**config.mk**
```make
export PLATFORM = asap7
export DESIGN_NAME = fir_tap_feeder_flat
export DESIGN_NICKNAME = d
export VERILOG_FILES = /design/src/rtl/fir_pkg.sv /design/src/rtl/fir_tap_feeder_if.sv /design/src/rtl/fir_delay_line.sv /design/src/rtl/fir_tap_feeder.sv /design/src/flat_wrapper.sv
export SDC_FILE = /design/constraint.sdc
export NUM_CORES = 1
export LEC_CHECK = 0
export BUFFER_PORTS_ARGS = -buffer_cell BUFx2_ASAP7_75t_R
export CORE_MARGIN = 2.5
export CORE_UTILIZATION = 40
export CORNER = TC
export CTS_CLUSTER_DIAMETER = 40
export CTS_CLUSTER_SIZE = 30
export DETAILED_ROUTE_END_ITERATION = 8
export PLACE_DENSITY = 0.71
export RECOVER_POWER = 50
export SLEW_MARGIN = 0
export SYNTH_ARGS = -nofsm -noshare
export SYNTH_HDL_FRONTEND = slang
export SYNTH_HIERARCHICAL = 1
export SYNTH_MINIMUM_KEEP_SIZE = 0
export SYNTH_SLANG_ARGS = --single-unit
```
**constraint.sdc**
```tcl
# times in ps, capacitances in fF
create_clock -name clk -period 290 [get_ports clk]
set_input_delay 58 -clock clk [delete_from_list [all_inputs] [get_ports clk]]
set_output_delay 58 -clock clk [all_outputs]
set_load 5 [all_outputs]
```
**src/rtl/fir_pkg.sv**
```systemverilog
// fir_pkg: tap geometry shared with fir_accurate, tap type and feeder state.
package fir_pkg;

   localparam int NTAPS  = 6;
   localparam int DATA_W = 32;

   typedef logic signed [DATA_W-1:0] fir_tap_t;

   typedef enum logic [1:0] {
      FEED_FILL,
      FEED_SETTLE,
      FEED_PRESENT,
      FEED_HOLD
   } fir_feed_state_e;

   // Bits needed to hold 0..maxval, never less than one.
   function automatic int fir_bits(input int maxval);
      return (maxval < 2) ? 1 : $clog2(maxval + 1);
   endfunction

endpackage

```
**src/rtl/fir_tap_feeder_if.sv**
```systemverilog
// fir_tap_feeder_if: sample stream in, settled tap window out.
interface fir_tap_feeder_if #(
   parameter int IN_W = 12
);
   import fir_pkg::*;

   logic                    s_valid;
   logic                    s_ready;
   logic [IN_W-1:0]         s_data;
   logic [NTAPS*DATA_W-1:0] taps;
   logic                    win_valid;
   logic                    win_ready;
   logic [31:0]             win_idx;

   modport master (
      output s_valid, s_data, win_ready,
      input  s_ready, taps, win_valid, win_idx
   );

   modport slave (
      input  s_valid, s_data, win_ready,
      output s_ready, taps, win_valid, win_idx
   );

endinterface

```
**src/rtl/fir_delay_line.sv**
```systemverilog
// fir_delay_line: N-deep shift register, tap 1 (newest) in the flat LSBs.
module fir_delay_line
   import fir_pkg::*;
#(
   parameter int N = NTAPS,
   parameter int W = DATA_W
) (
   input  logic           clk,
   input  logic           rst,
   input  logic           clear_i,
   input  logic           shift_en_i,
   input  logic [W-1:0]   din_i,
   output logic [N*W-1:0] taps_o
);

   logic [W-1:0] tap_q [N];
   logic [W-1:0] tap_d [N];

   always_comb begin
      tap_d = tap_q;
      if (clear_i) begin
         tap_d = '{default: '0};
      end else if (shift_en_i) begin
         tap_d[0] = din_i;
         for (int k = 1; k < N; k++) begin
            tap_d[k] = tap_q[k-1];
         end
      end
   end

   always_ff @(posedge clk) begin
      if (rst) begin
         tap_q <= '{default: '0};
      end else begin
         tap_q <= tap_d;
      end
   end

   always_comb begin
      for (int k = 0; k < N; k++) begin
         taps_o[k*W +: W] = tap_q[k];
      end
   end

endmodule

```
**src/rtl/fir_tap_feeder.sv**
```systemverilog
// fir_tap_feeder: fills the delay line and presents a settled window to fir_accurate.
// Define FIR_TAP_PREFILL_EN to treat the zeroed taps as valid history.
module fir_tap_feeder
   import fir_pkg::*;
#(
   parameter int IN_W      = 12,
   parameter bit SIGNED_IN = 1'b0,
   parameter int SETTLE    = 1
) (
   input  logic            clk,
   input  logic            rst,
   input  logic            flush,
   fir_tap_feeder_if.slave bus
);

   localparam int FILL_W = fir_bits(NTAPS);
   localparam int TMR_W  = fir_bits((SETTLE > 0) ? SETTLE - 1 : 0);

   localparam logic [FILL_W-1:0] FILL_FULL = FILL_W'(NTAPS);
`ifdef FIR_TAP_PREFILL_EN
   localparam logic [FILL_W-1:0] FILL_RST  = FILL_FULL;
`else
   localparam logic [FILL_W-1:0] FILL_RST  = '0;
`endif
   localparam logic [TMR_W-1:0] TMR_LOAD =
      (SETTLE > 0) ? TMR_W'(SETTLE - 1) : '0;
   localparam fir_feed_state_e ST_ARM =
      (SETTLE == 0) ? FEED_PRESENT : FEED_SETTLE;

   fir_feed_state_e   state_q, state_d;
   logic [FILL_W-1:0] fill_q, fill_d;
   logic [TMR_W-1:0]  tmr_q, tmr_d;
   logic [31:0]       idx_q, idx_d;

   logic            s_ready;
   logic            win_valid;
   logic            accept;
   logic            consume;
   logic [IN_W-1:0] s_data;
   fir_tap_t        ext;

   assign s_data = bus.s_data;
   assign ext    = SIGNED_IN ? fir_tap_t'($signed(s_data))
                             : fir_tap_t'(s_data);

   always_comb begin
      state_d   = state_q;
      fill_d    = fill_q;
      tmr_d     = tmr_q;
      s_ready   = 1'b0;
      win_valid = 1'b0;

      unique case (state_q)
         FEED_FILL:    s_ready = 1'b1;
         FEED_SETTLE:  s_ready = 1'b0;
         FEED_PRESENT: begin
            win_valid = 1'b1;
            s_ready   = bus.win_ready;
         end
         FEED_HOLD:    s_ready = 1'b1;
      endcase

      // Flush wins the cycle: nothing is accepted and no window is consumed.
      if (flush) begin
         s_ready   = 1'b0;
         win_valid = 1'b0;
      end

      accept  = bus.s_valid & s_ready;
      consume = win_valid & bus.win_ready;
      idx_d   = idx_q + 32'(consume);

      unique case (state_q)
         FEED_FILL: begin
            if (accept) begin
               if (fill_q != FILL_FULL) begin
                  fill_d = fill_q + FILL_W'(1);
               end
               if (fill_d == FILL_FULL) begin
                  state_d = ST_ARM;
                  tmr_d   = TMR_LOAD;
               end
            end
         end
         FEED_SETTLE: begin
            if (tmr_q == '0) begin
               state_d = FEED_PRESENT;
            end else begin
               tmr_d = tmr_q - TMR_W'(1);
            end
         end
         FEED_PRESENT: begin
            if (consume && accept) begin
               state_d = ST_ARM;
               tmr_d   = TMR_LOAD;
            end else if (consume) begin
               state_d = FEED_HOLD;
            end
         end
         FEED_HOLD: begin
            if (accept) begin
               state_d = ST_ARM;
               tmr_d   = TMR_LOAD;
            end
         end
      endcase

      if (flush) begin
         state_d = FEED_FILL;
         fill_d  = FILL_RST;
         tmr_d   = '0;
      end
   end

   always_ff @(posedge clk) begin
      if (rst) begin
         state_q <= FEED_FILL;
         fill_q  <= FILL_RST;
         tmr_q   <= '0;
         idx_q   <= '0;
      end else begin
         state_q <= state_d;
         fill_q  <= fill_d;
         tmr_q   <= tmr_d;
         idx_q   <= idx_d;
      end
   end

   fir_delay_line #(
      .N (NTAPS),
      .W (DATA_W)
   ) u_dly (
      .clk        (clk),
      .rst        (rst),
      .clear_i    (flush),
      .shift_en_i (accept),
      .din_i      (ext),
      .taps_o     (bus.taps)
   );

   assign bus.s_ready   = s_ready;
   assign bus.win_valid = win_valid;
   assign bus.win_idx   = idx_q;

endmodule
```
**src/flat_wrapper.sv**
```systemverilog
// flat-port wrapper written by rule: the top's interface ports become plain ports
module fir_tap_feeder_flat import fir_pkg::*;
#(
   parameter int IN_W      = 12,
   parameter bit SIGNED_IN = 1'b0,
   parameter int SETTLE    = 1
)
  (clk, rst, flush, bus_s_valid, bus_s_data, bus_win_ready, bus_s_ready, bus_taps, bus_win_valid, bus_win_idx);
  fir_tap_feeder_if #(.IN_W(IN_W)) bus_i ();
  input  logic clk;
  input  logic rst;
  input  logic flush;
  input wire logic [$bits(bus_i.s_valid)-1:0] bus_s_valid;
  input wire logic [$bits(bus_i.s_data)-1:0] bus_s_data;
  input wire logic [$bits(bus_i.win_ready)-1:0] bus_win_ready;
  output wire logic [$bits(bus_i.s_ready)-1:0] bus_s_ready;
  output wire logic [$bits(bus_i.taps)-1:0] bus_taps;
  output wire logic [$bits(bus_i.win_valid)-1:0] bus_win_valid;
  output wire logic [$bits(bus_i.win_idx)-1:0] bus_win_idx;
  assign bus_i.s_valid = bus_s_valid;
  assign bus_i.s_data = bus_s_data;
  assign bus_i.win_ready = bus_win_ready;
  assign bus_s_ready = bus_i.s_ready;
  assign bus_taps = bus_i.taps;
  assign bus_win_valid = bus_i.win_valid;
  assign bus_win_idx = bus_i.win_idx;
  fir_tap_feeder #(.IN_W(IN_W), .SIGNED_IN(SIGNED_IN), .SETTLE(SETTLE)) u_core (.clk(clk), .rst(rst), .flush(flush), .bus(bus_i));
endmodule
```
==> flow_summary_export.csv, run 1 <==
group,metric,value,unit
yosys,synth_cells,1114,
yosys,synth.yosys.seq_area_share,46.16,%
route,route.vias.total,10429,
setup_path,largest_fanout_on_the_critical_path,5,
yosys,synth_top_area_share,46.16,%
die,std_cell_rows,69,
setup_path,timing.critical_path.required,369,ps
setup_path,regToRegEndpoint,"u_core/bus.win_idx[31]",
route,totalWireLength,3.654,mm
power_and_ir_drop,report.power.total,1613,µW
global_route,grt_overflow_total,0,
yosys,register_bit_count_reported_by_yosys,229,
cts,cts_tree,"built",
die,die_area,576.9,µm²
layout,nNetsFinal,1444,
sta,timing.final.crit_period,319.5,ps
die,floorplan.io_pins,243,
yosys,synth.most_common_cell,"INVx1_ASAP7_75t_R",
power_and_ir_drop,ir_worst_vdd,4.338,mV
status,failed_checks,"negative setup slack",
sta,setup_total_negative_slack,-2474,ps
setup_path,worstReg2RegStart,"u_core/state_q[1]",
route,first_pass_iters,4,
cts,max-clock-path-buffers,3,
placed_design,routabilityCongestion,0.5595,
sta,final.setup.worst_slack,-29.49,ps
min_path,timing.hold.worst_endpoint,"u_core/u_dly/taps_o[10]",
power_and_ir_drop,power.static_leakage,0.1862,µW
layout,area_delta_synth_final,22.33,%
job,max_cap_violation_count,0,
power_and_ir_drop,pwr_density_cell,9113,nW/µm²
global_route,grt_start_max_net_pins,54,
die,core-area,353.1,µm²
placed_design,pre_cts_ws,-12.07,ps
setup_path,crit_path_start_kind,"register",
yosys,synth_top_area_cell,"DFFHQNx1_ASAP7_75t_R",
die,floorplan.initialDensity,40.97,%
sta,grt_setup_unrepaired,"yes",
placed_design,total_placed_cells_including_tap_cells,1499,
yosys,post_synth_num_cell_types,27,
sta,skew,8.182,ps
min_path,holdCritPathClass,"in2reg",
route,wire_per_inst,2.336,µm
layout,non_filler_cells_final,1564,
cts,insertion_delay,90,ps
cts,h_tree_depth_reported_by_cts,1,
yosys,netlist_top_cells_count,"INVx1_ASAP7_75t_R, DFFHQNx1_ASAP7_75t_R, NAND2x1_ASAP7_75t_R",
yosys,cell_area_after_technology_mapping,144.7,µm²
layout,num_antenna_cells,0,
cts,clk_root_buffer_cell,"BUFx4_ASAP7_75t_R",
sta,finalCritPeriodShare,110.2,%
global_route,first_global_vias,8779,
setup_path,setup.reg_to_reg.worst_slack,-29,ps
yosys,synth-main-ff-cell,"DFFHQNx1_ASAP7_75t_R",
setup_path,worst-r2r-cell-count,7,
sta,max_freq,3130,MHz
cts,cts.sink_count,229,
setup_path,critPathArrivalTime,399,ps
layout,area_used_by_multi_input_combinational_logic,58.52,µm²
setup_path,timing_worst_setup_path_type,"reg2reg",
yosys,ys_warn_count,34,
sta,fin_worst_hold_slack,5.130,ps
die,die-width,24.02,µm
status,run_status,"finished with violations",
min_path,whs_path_depth,3,
cts,cts_buffers,11,
route,final_antenna_net_count,0,
sta,worst_slew_pin_slew,108.0,ps
sta,setup_violations,187,
global_route,grtUsageTotal,6.716,%
setup_path,critPathCaptureType,"register",
global_route,wire_length_of_the_first_global_routing_pass,5.029,mm
placed_design,buffer_ports.inserted,242,
cts,clkTransAtPathRegs,33,ps
min_path,worstHoldStart,"bus_s_data[10]",
route,avgViaCountPerCell,6.668,
sta,slew_headroom,66.26,%
yosys,mean_cell_area_of_the_mapped_netlist,0.1299,µm²
sta,finalMaxSlewViolations,0,
yosys,synth-async-reset-ratio,0,%
route,drt_first_iter_violations,258,
sta,final-hold-violation-count,0,
layout,layout.filler_cells,1739,
route,drc_errors,0,
yosys,largest_cells_by_area_after_synthesis,"DFFHQNx1_ASAP7_75t_R, OA211x2_ASAP7_75t_R, NAND2x1_ASAP7_75t_R",
placed_design,dpl.hpwl,2.708,mm
layout,ff_latch_area,66.79,µm²
layout,drive_gt1_share,45.58,%
die,die_height,24.02,µm
[metrics by stage]
step / utilization (%) / instance area [µm²]
after floorplan: - / 145.8
after detailed placement: 46.57 / 164.4
after global placement: 46.57 / 164.4
final: 50.12 / 177.0
after CTS: 47.38 / 167.3
after global routing: 50.12 / 177.0
[power breakdown]
part / switching, µW / leakage [µW] / internal (µW)
sequential: 16.6 / 0.0506 / 957
combinational: 135 / 0.133 / 109
clock: 275 / 0.00248 / 119
[timing repair]
item / 4_1_cts / 5_1_grt
gates cloned: 0 / 25
endpoints found under the hold margin: 1 / 4
hold buffers: 1 / 4
resized for setup: 11 / 97
setup buffers: 4 / 19
endpoints found under the setup margin: 15 / 208
pin swaps: 14 / 6
[final cells by class]
cell class | instances | share of cell area, %
Timing Repair Buffer | 358 | 19.50
Multi-Input combinational cell | 575 | 33.07
Sequential cell | 229 | 37.74
Clock buffer | 11 | 0.9638
Tap cell | 138 | 2.274
Inverter | 232 | 5.783
Tie cell | 20 | 0.4943
Clock inverter | 1 | 0.1812
[placed cells by master (no fill, tap or decap), types with 2 or more instances in the layout]
master                  n
OR3x1_ASAP7_75t_R      21
NOR2x1_ASAP7_75t_R     42
BUFx12f_ASAP7_75t_R    25
OR2x2_ASAP7_75t_R      10
OR4x1_ASAP7_75t_R      26
AOI21x1_ASAP7_75t_R     2
OR5x1_ASAP7_75t_R       6
OA211x2_ASAP7_75t_R   161
NAND2x2_ASAP7_75t_R     6
XNOR2x2_ASAP7_75t_R    11
NOR3x1_ASAP7_75t_R      3
BUFx4_ASAP7_75t_R       5
BUFx4f_ASAP7_75t_R      4
BUFx8_ASAP7_75t_R       8
OAI21x1_ASAP7_75t_R    16
BUFx16f_ASAP7_75t_R     3
NAND2x1_ASAP7_75t_R   163
AO21x1_ASAP7_75t_R      6
AND4x1_ASAP7_75t_R      3
BUFx2_ASAP7_75t_R     235
AND3x1_ASAP7_75t_R     13
OA21x2_ASAP7_75t_R     35
OA31x2_ASAP7_75t_R      2
BUFx3_ASAP7_75t_R      71
DFFHQNx1_ASAP7_75t_R  228
INVx1_ASAP7_75t_R     226
INVx2_ASAP7_75t_R       6
AND2x2_ASAP7_75t_R     44
TIELOx1_ASAP7_75t_R    20
BUFx6f_ASAP7_75t_R     16
[worst max-delay path: stages (launching register included)]
cell and delay [ps]:
DFFHQNx1_ASAP7_75t_R 71, BUFx3_ASAP7_75t_R 28, OR2x2_ASAP7_75t_R 24, OR4x1_ASAP7_75t_R 50, OR5x1_ASAP7_75t_R 62, BUFx3_ASAP7_75t_R 32
OAI21x1_ASAP7_75t_R 13, AND3x1_ASAP7_75t_R 25
[state kept, by name, summed over array words and instances (netlist names)]
signal               cells
u_core/bus.win_idx      32
u_core/fill_q            3
u_core/state_q           2
u_core/u_dly/taps_o    192
[kinds of logic (layout without fill, tap and decap cells)]
group,count (synthesis),count (layout),share of synthesized area (%)
AND/OR/NAND/NOR,341,341,21.22
flip-flops,229,229,46.16
buffers and inverters,309,602,13.70
XOR/XNOR,12,12,1.330
other,1,20,0.03023
AO/OA/AOI/OAI,222,222,17.57
[metal layers]
metal,GRT usage (%),up-vias,wire (µm)
M1,-,4138,-
M2,14.74,5500,1402
M3,12.67,619,1680
M4,3.310,172,392
M5,2.149,0,178
M6,0,0,0
M7,0,-,0
[worst max path at each step]
stage,startpoint,cells after the start,end
after floorplan,u_core/bus.win_idx[1],7,u_core/bus.win_idx[29]
after global placement,flush,7,u_core/bus.win_idx[28]
after detailed placement,flush,9,u_core/u_dly/taps_o[5]
after CTS,u_core/state_q[1],3,bus_win_valid
after global routing,u_core/state_q[1],9,u_core/u_dly/taps_o[109]
final,u_core/state_q[1],7,u_core/bus.win_idx[31]
(Power assumes the default switching activity.)
==> run 2, diff against run 1 <==
--- a/config.mk
+++ b/config.mk
@@ -12,8 +12,9 @@
 export CTS_CLUSTER_DIAMETER = 40
 export CTS_CLUSTER_SIZE = 30
 export DETAILED_ROUTE_END_ITERATION = 8
-export PLACE_DENSITY = 0.71
+export PLACE_DENSITY = 0.65
 export RECOVER_POWER = 50
+export SETUP_SLACK_MARGIN = 2.0
 export SLEW_MARGIN = 0
 export SYNTH_ARGS = -nofsm -noshare
 export SYNTH_HDL_FRONTEND = slang
==> run 2 against run 1 <==
Against the previous run:
- the flow still finishes with violations (negative setup slack)
- core utilization fell by 1.1 points
- fmax up 3.5%
- total power decreased by 1.3%
- global-route usage grew 0.17 points
- wire length decreased by 3.3%
- non-clock buffer count decreased by 4
- final cell count fell by 0.26%
- via count decreased by 1.9%
- first-iteration DRC count up 38%
- clock skew increased by 2.1 ps
- sequential power is essentially flat
- worst hold slack lost 2.2 ps
- largest cell class unchanged
- largest power group unchanged
==> flow_summary_export.csv, run 2 (synthesis results as in run 1) <==
group,metric,value,unit
status,run_status,"finished with violations",
status,failed_checks,"negative setup slack",
cts,cts.sink_count,229,
layout,area_delta_synth_final,19.72,%
setup_path,timing.critical_path.required,232,ps
die,floorplan.initialDensity,40.97,%
global_route,grt_overflow_total,0,
global_route,grtUsageTotal,6.887,%
setup_path,largest_fanout_on_the_critical_path,5,
sta,max_freq,3239,MHz
sta,final-hold-violation-count,0,
global_route,wire_length_of_the_first_global_routing_pass,5.130,mm
global_route,grt_start_max_net_pins,55,
die,die_height,24.02,µm
power_and_ir_drop,pwr_density_cell,9194,nW/µm²
die,die_area,576.9,µm²
die,std_cell_rows,69,
cts,max-clock-path-buffers,3,
setup_path,critPathCaptureType,"output port",
die,die-width,24.02,µm
route,wire_per_inst,2.265,µm
route,route.vias.total,10232,
power_and_ir_drop,ir_worst_vdd,3.853,mV
sta,timing.final.crit_period,308.7,ps
layout,mostFrequentLayoutCell,"BUFx2_ASAP7_75t_R",
min_path,holdCritPathClass,"in2reg",
route,final_antenna_net_count,0,
layout,nNetsFinal,1440,
sta,fin_worst_hold_slack,2.891,ps
sta,setup_violations,101,
layout,fin_area,173.2,µm²
route,drc_errors,0,
cts,clkTransAtPathRegs,36,ps
placed_design,buffer_ports.inserted,242,
layout,layout.filler_cells,1854,
layout,num_antenna_cells,0,
placed_design,placedInstanceArea,165.0,µm²
global_route,gr-max-usage-layer,"M2",
power_and_ir_drop,power.static_leakage,0.1794,µW
route,drt_first_iter_violations,355,
cts,cts_tree,"built",
route,m2Wirelength,1.358,mm
sta,worst_slew_pin_slew,92.50,ps
route,detailed_routed_wire_length_on_m4,400,µm
global_route,grtUsagem4,3.648,%
setup_path,crit_path_start_kind,"register",
sta,final.setup.worst_slack,-18.70,ps
sta,slew_headroom,71.09,%
sta,finalCritPeriodShare,106.4,%
layout,drive_gt1_share,45.08,%
route,avgViaCountPerCell,6.559,
placed_design,routabilityCongestion,0.5726,
global_route,grt_util_m2,14.89,%
setup_path,timing_worst_setup_path_type,"reg2out",
die,floorplan.io_pins,243,
cts,insertion_delay,93,ps
global_route,global_route.usage.m3,13.02,%
cts,cts_buffers,11,
job,max_cap_violation_count,0,
power_and_ir_drop,report.power.total,1593,µW
sta,skew,10.33,ps
die,core-area,353.1,µm²
global_route,first_global_vias,8993,
layout,most-common-layout-cells,"BUFx2_ASAP7_75t_R, DFFHQNx1_ASAP7_75t_R, INVx1_ASAP7_75t_R, NAND2x1_ASAP7_75t_R, OA211x2_ASAP7_75t_R",
cts,h_tree_depth_reported_by_cts,1,
sta,finalMaxSlewViolations,0,
route,m3_length,1.581,mm
sta,grt_setup_unrepaired,"yes",
route,totalWireLength,3.533,mm
cts,clk_root_buffer_cell,"BUFx4_ASAP7_75t_R",
route,first_pass_iters,4,
layout,largest_reg_flops,192,
setup_path,critPathArrivalTime,251,ps
placed_design,dpl.hpwl,2.723,mm
## run 2: changes by cell type in the layout (fill, tap and decap cells not counted), sizes merged
cell,before,now
BUF,369,365
## run 2: final cells by class
type,instances,area [µm²],share of cell area (%)
sequential,229,66.78,38.55
clock buffer,11,1.706,0.9849
inverter,232,10.25,5.917
tap,138,4.024,2.323
clock inverter,1,0.3208,0.1852
timing repair buffer,354,30.95,17.87
tie,20,0.8748,0.5051
multi-input combinational,575,58.31,33.66
## run 2: layer usage
layer / vias to the layer above / part of all wire, %
M1: 4129 / -
M2: 5314 / 38
M3: 605 / 45
M4: 182 / 11
M5: 2 / 5.3
M6: 0 / 0.085
M7: - / 0
## run 2: report_power, final
part	internal (µW)	switching [µW]	leakage, µW
Combinational	92.0	128	0.126
Sequential	957	16.4	0.0505
Clock	119	279	0.00248
Total	1170	424	0.179
## run 2: path summary, 6_finish.rpt
check / startpoint / to / slack, ps / depth (start not counted)
setup / recovery: u_core/state_q[1] / bus_s_ready / -19 / 4
hold / removal: bus_s_data[7] / u_core/u_dly/taps_o[7] / 3 / 3
setup reg to reg: u_core/state_q[0] / u_core/bus.win_idx[31] / -12 / 7
hold reg to reg: u_core/fill_q[2] / u_core/state_q[0] / 70 / 2
## run 2: through the flow
stage	util, %	worst slack [ps]	TNS (ps)	cells
2_1_floorplan	-	-27.80	-109.2	1133
3_3_place_gp	46.74	-16.76	-700.0	1505
3_5_place_dp	46.74	-18.41	-952.9	1505
4_1_cts	48.02	-19.96	-49.37	1533
5_1_grt	49.05	-31.62	-2053	1560
6_report	49.05	-18.70	-409.6	1560
## run 2: critical path, cell delays in order, from the launching register on
cell and delay (ps):
DFFHQNx1_ASAP7_75t_R 61, BUFx3_ASAP7_75t_R 28, NAND2x1_ASAP7_75t_R 14, AND3x2_ASAP7_75t_R 32
BUFx6f_ASAP7_75t_R 20
## run 2: what timing repair did
action / in CTS / in global routing
setup endpoints to repair: 60 / 189
cloned: 1 / 4
setup buffers: 8 / 19
resized for setup: 21 / 25
endpoints found under the hold margin: 7 / 4
pin swaps: 12 / 13
hold buffers: 7 / 4
==> run 3, diff against run 2 <==
--- a/config.mk
+++ b/config.mk
@@ -14,6 +14,7 @@
 export DETAILED_ROUTE_END_ITERATION = 8
 export PLACE_DENSITY = 0.65
 export RECOVER_POWER = 50
+export REMOVE_ABC_BUFFERS = 1
 export SETUP_SLACK_MARGIN = 2.0
 export SLEW_MARGIN = 0
 export SYNTH_ARGS = -nofsm -noshare
==> run 3 against run 2 <==
Against the previous run:
- the flow still finishes with violations (negative setup slack)
- final area rose by 12%
- die area unchanged
- wire length rose by 0.20%
- largest cell class is now multi-input combinational cells
- clock skew down 4.0 ps
- setup slack worse by 4.8 ps
- clock power about the same
- sequential power grew 0.7%
==> flow_summary_export.csv, run 3 (synthesis results as in run 1) <==
group,metric,value,unit
layout,non_filler_cells_final,1613,
cts,cts.sink_count,229,
sta,setup_total_negative_slack,-1965,ps
setup_path,worst-r2r-cell-count,10,
cts,cts_tree,"built",
route,m3_length,1.542,mm
min_path,worstHoldStart,"bus_win_ready",
global_route,grt_overflow_total,0,
sta,max_freq,3190,MHz
power_and_ir_drop,clkPwrFrac,23.9,%
sta,worst_slew_pin_slew,99.87,ps
power_and_ir_drop,net-switching-power,456.9,µW
die,std_cell_rows,69,
route,avgViaCountPerCell,6.424,
sta,fin_worst_hold_slack,6.691,ps
setup_path,worstSetupEndpoint,"u_core/u_dly/taps_o[7]",
layout,most-common-layout-cells,"BUFx2_ASAP7_75t_R, DFFHQNx1_ASAP7_75t_R, INVx1_ASAP7_75t_R, OA211x2_ASAP7_75t_R, NAND2x2_ASAP7_75t_R",
die,die_height,24.02,µm
cts,max-clock-path-buffers,3,
global_route,grtUsageTotal,6.421,%
die,core-area,353.1,µm²
route,drt_first_iter_violations,272,
placed_design,routabilityCongestion,0.5414,
power_and_ir_drop,pwr_density_cell,8586,nW/µm²
job,max_cap_violation_count,0,
placed_design,placedInstanceArea,165.7,µm²
sta,final.setup.worst_slack,-23.52,ps
setup_path,setup.reg_to_reg.worst_slack,-24,ps
status,run_status,"finished with violations",
route,first_pass_iters,4,
route,detailed_routed_wire_length_on_m4,467,µm
cts,h_tree_depth_reported_by_cts,1,
route,m2Wirelength,1.338,mm
route,final_antenna_net_count,0,
sta,finalCritPeriodShare,108.1,%
setup_path,crit_path_start_kind,"register",
power_and_ir_drop,power.static_leakage,0.2131,µW
cts,clkTransAtPathRegs,33,ps
sta,grt_setup_unrepaired,"yes",
layout,nNetsFinal,1493,
setup_path,timing_worst_setup_path_type,"reg2reg",
layout,area_delta_synth_final,34.64,%
setup_path,timing.critical_path.required,368,ps
route,wire_per_inst,2.195,µm
layout,drive_gt1_share,58.37,%
status,failed_checks,"negative setup slack",
power_and_ir_drop,sw_frac_of_total,27.32,%
die,die_area,576.9,µm²
global_route,first_global_vias,9097,
power_and_ir_drop,report.power.total,1673,µW
layout,mostFrequentLayoutCell,"BUFx2_ASAP7_75t_R",
cts,cts_buffers,11,
route,routed.top_layer,"M5",
route,drc_errors,0,
sta,slew_headroom,68.79,%
cts,insertion_delay,92,ps
placed_design,total_placed_cells_including_tap_cells,1513,
setup_path,cp-startpoint,"u_core/state_q[1]",
sta,skew,6.313,ps
setup_path,critPathCaptureType,"register",
global_route,wire_length_of_the_first_global_routing_pass,4.885,mm
min_path,holdCritPathClass,"in2reg",
layout,num_antenna_cells,0,
placed_design,dpl.hpwl,2.476,mm
layout,layout.filler_cells,1745,
route,route.vias.total,10362,
sta,finalMaxSlewViolations,0,
setup_path,regToRegEndpoint,"u_core/u_dly/taps_o[7]",
sta,setup_violations,185,
layout,fin_area,194.8,µm²
power_and_ir_drop,comb_power_share,17.5,%
setup_path,worstReg2RegStart,"u_core/state_q[1]",
die,floorplan.io_pins,243,
sta,final-hold-violation-count,0,
setup_path,critPathArrivalTime,391,ps
cts,clk_root_buffer_cell,"BUFx4_ASAP7_75t_R",
die,floorplan.initialDensity,40.97,%
die,die-width,24.02,µm
power_and_ir_drop,share_seq_of_total_power,58.6,%
route,totalWireLength,3.540,mm
placed_design,buffer_ports.inserted,242,
setup_path,largest_fanout_on_the_critical_path,8,
sta,timing.final.crit_period,313.5,ps
power_and_ir_drop,intPower,1215,µW
layout,largest_reg_flops,192,
power_and_ir_drop,ir_worst_vdd,3.846,mV
global_route,grt_start_max_net_pins,70,
run 3: changes by cell type in the layout (fill, tap and decap cells not counted), sizes merged:
cell | previous run | this run
AND2 | 44 | 46
BUF | 365 | 416
run 3: timing repair:
action,4_1_cts,5_1_grt
gates cloned,2,39
pin swaps,11,172
setup buffers,8,29
hold endpoints to repair,0,11
hold buffers,0,11
endpoints found under the setup margin,176,221
resized for setup,25,322
run 3: how the worst min path moves through the flow:
stage | slack (ps) | cells after the start | end
floorplan | 53 | 1 | u_core/bus.win_idx[11]
global placement | 70 | 2 | u_core/bus.win_idx[31]
CTS | 0.5 | 3 | u_core/u_dly/taps_o[4]
global route | 0.5 | 3 | u_core/u_dly/taps_o[5]
finish | 7 | 3 | u_core/bus.win_idx[0]
detailed placement | 70 | 2 | u_core/bus.win_idx[31]
run 3: worst max-delay path, stage by stage, from the launching register on:
cell	delay, ps
DFFHQNx1_ASAP7_75t_R	63
BUFx6f_ASAP7_75t_R	26
OR3x1_ASAP7_75t_R	27
AND3x1_ASAP7_75t_R	20
BUFx3_ASAP7_75t_R	21
AND2x6_ASAP7_75t_R	31
BUFx12f_ASAP7_75t_R	31
BUFx6f_ASAP7_75t_R	20
BUFx12f_ASAP7_75t_R	17
NOR2x2_ASAP7_75t_R	9
OA21x2_ASAP7_75t_R	23
run 3: metrics by stage:
| step | worst slack, ps | util, % |
|---|---|---|
| final | -23.52 | 55.16 |
| after global routing | -33.66 | 55.16 |
| after CTS | -23.12 | 47.94 |
| after detailed placement | -22.09 | 46.93 |
| after global placement | -22.53 | 46.93 |
| after floorplan | -622.7 | - |
run 3: power by group through the flow:
| stage | clock [µW] | combinational (µW) | sequential, µW |
|---|---|---|---|
| final | 400 | 293 | 980 |
| after global routing | 430 | 306 | 981 |
| after global placement | 0 | 209 | 1010 |
| after CTS | 407 | 212 | 973 |
| after floorplan | 0 | 191 | 1010 |
| after detailed placement | 0 | 210 | 1010 |
run 3: per-layer routing:
| metal | track usage [%] | vias up |
|---|---|---|
| M2 | 13.22 | 5481 |
| M5 | 2.333 | 0 |
| M3 | 11.37 | 513 |
| M7 | 0 | - |
| M6 | 0 | 0 |
| M4 | 4.822 | 130 |
| M1 | - | 4238 |
run 3: layout make-up:
cell class / instances / area, µm² / share of cell area (%)
clock buffer: 11 / 1.706 / 0.8757
clock inverter: 1 / 0.3208 / 0.1647
inverter: 232 / 10.31 / 5.292
multi-input combinational: 577 / 68.63 / 35.23
sequential: 229 / 66.79 / 34.29
tap: 138 / 4.024 / 2.066
tie: 20 / 0.8748 / 0.4491
timing repair buffer: 405 / 42.14 / 21.63
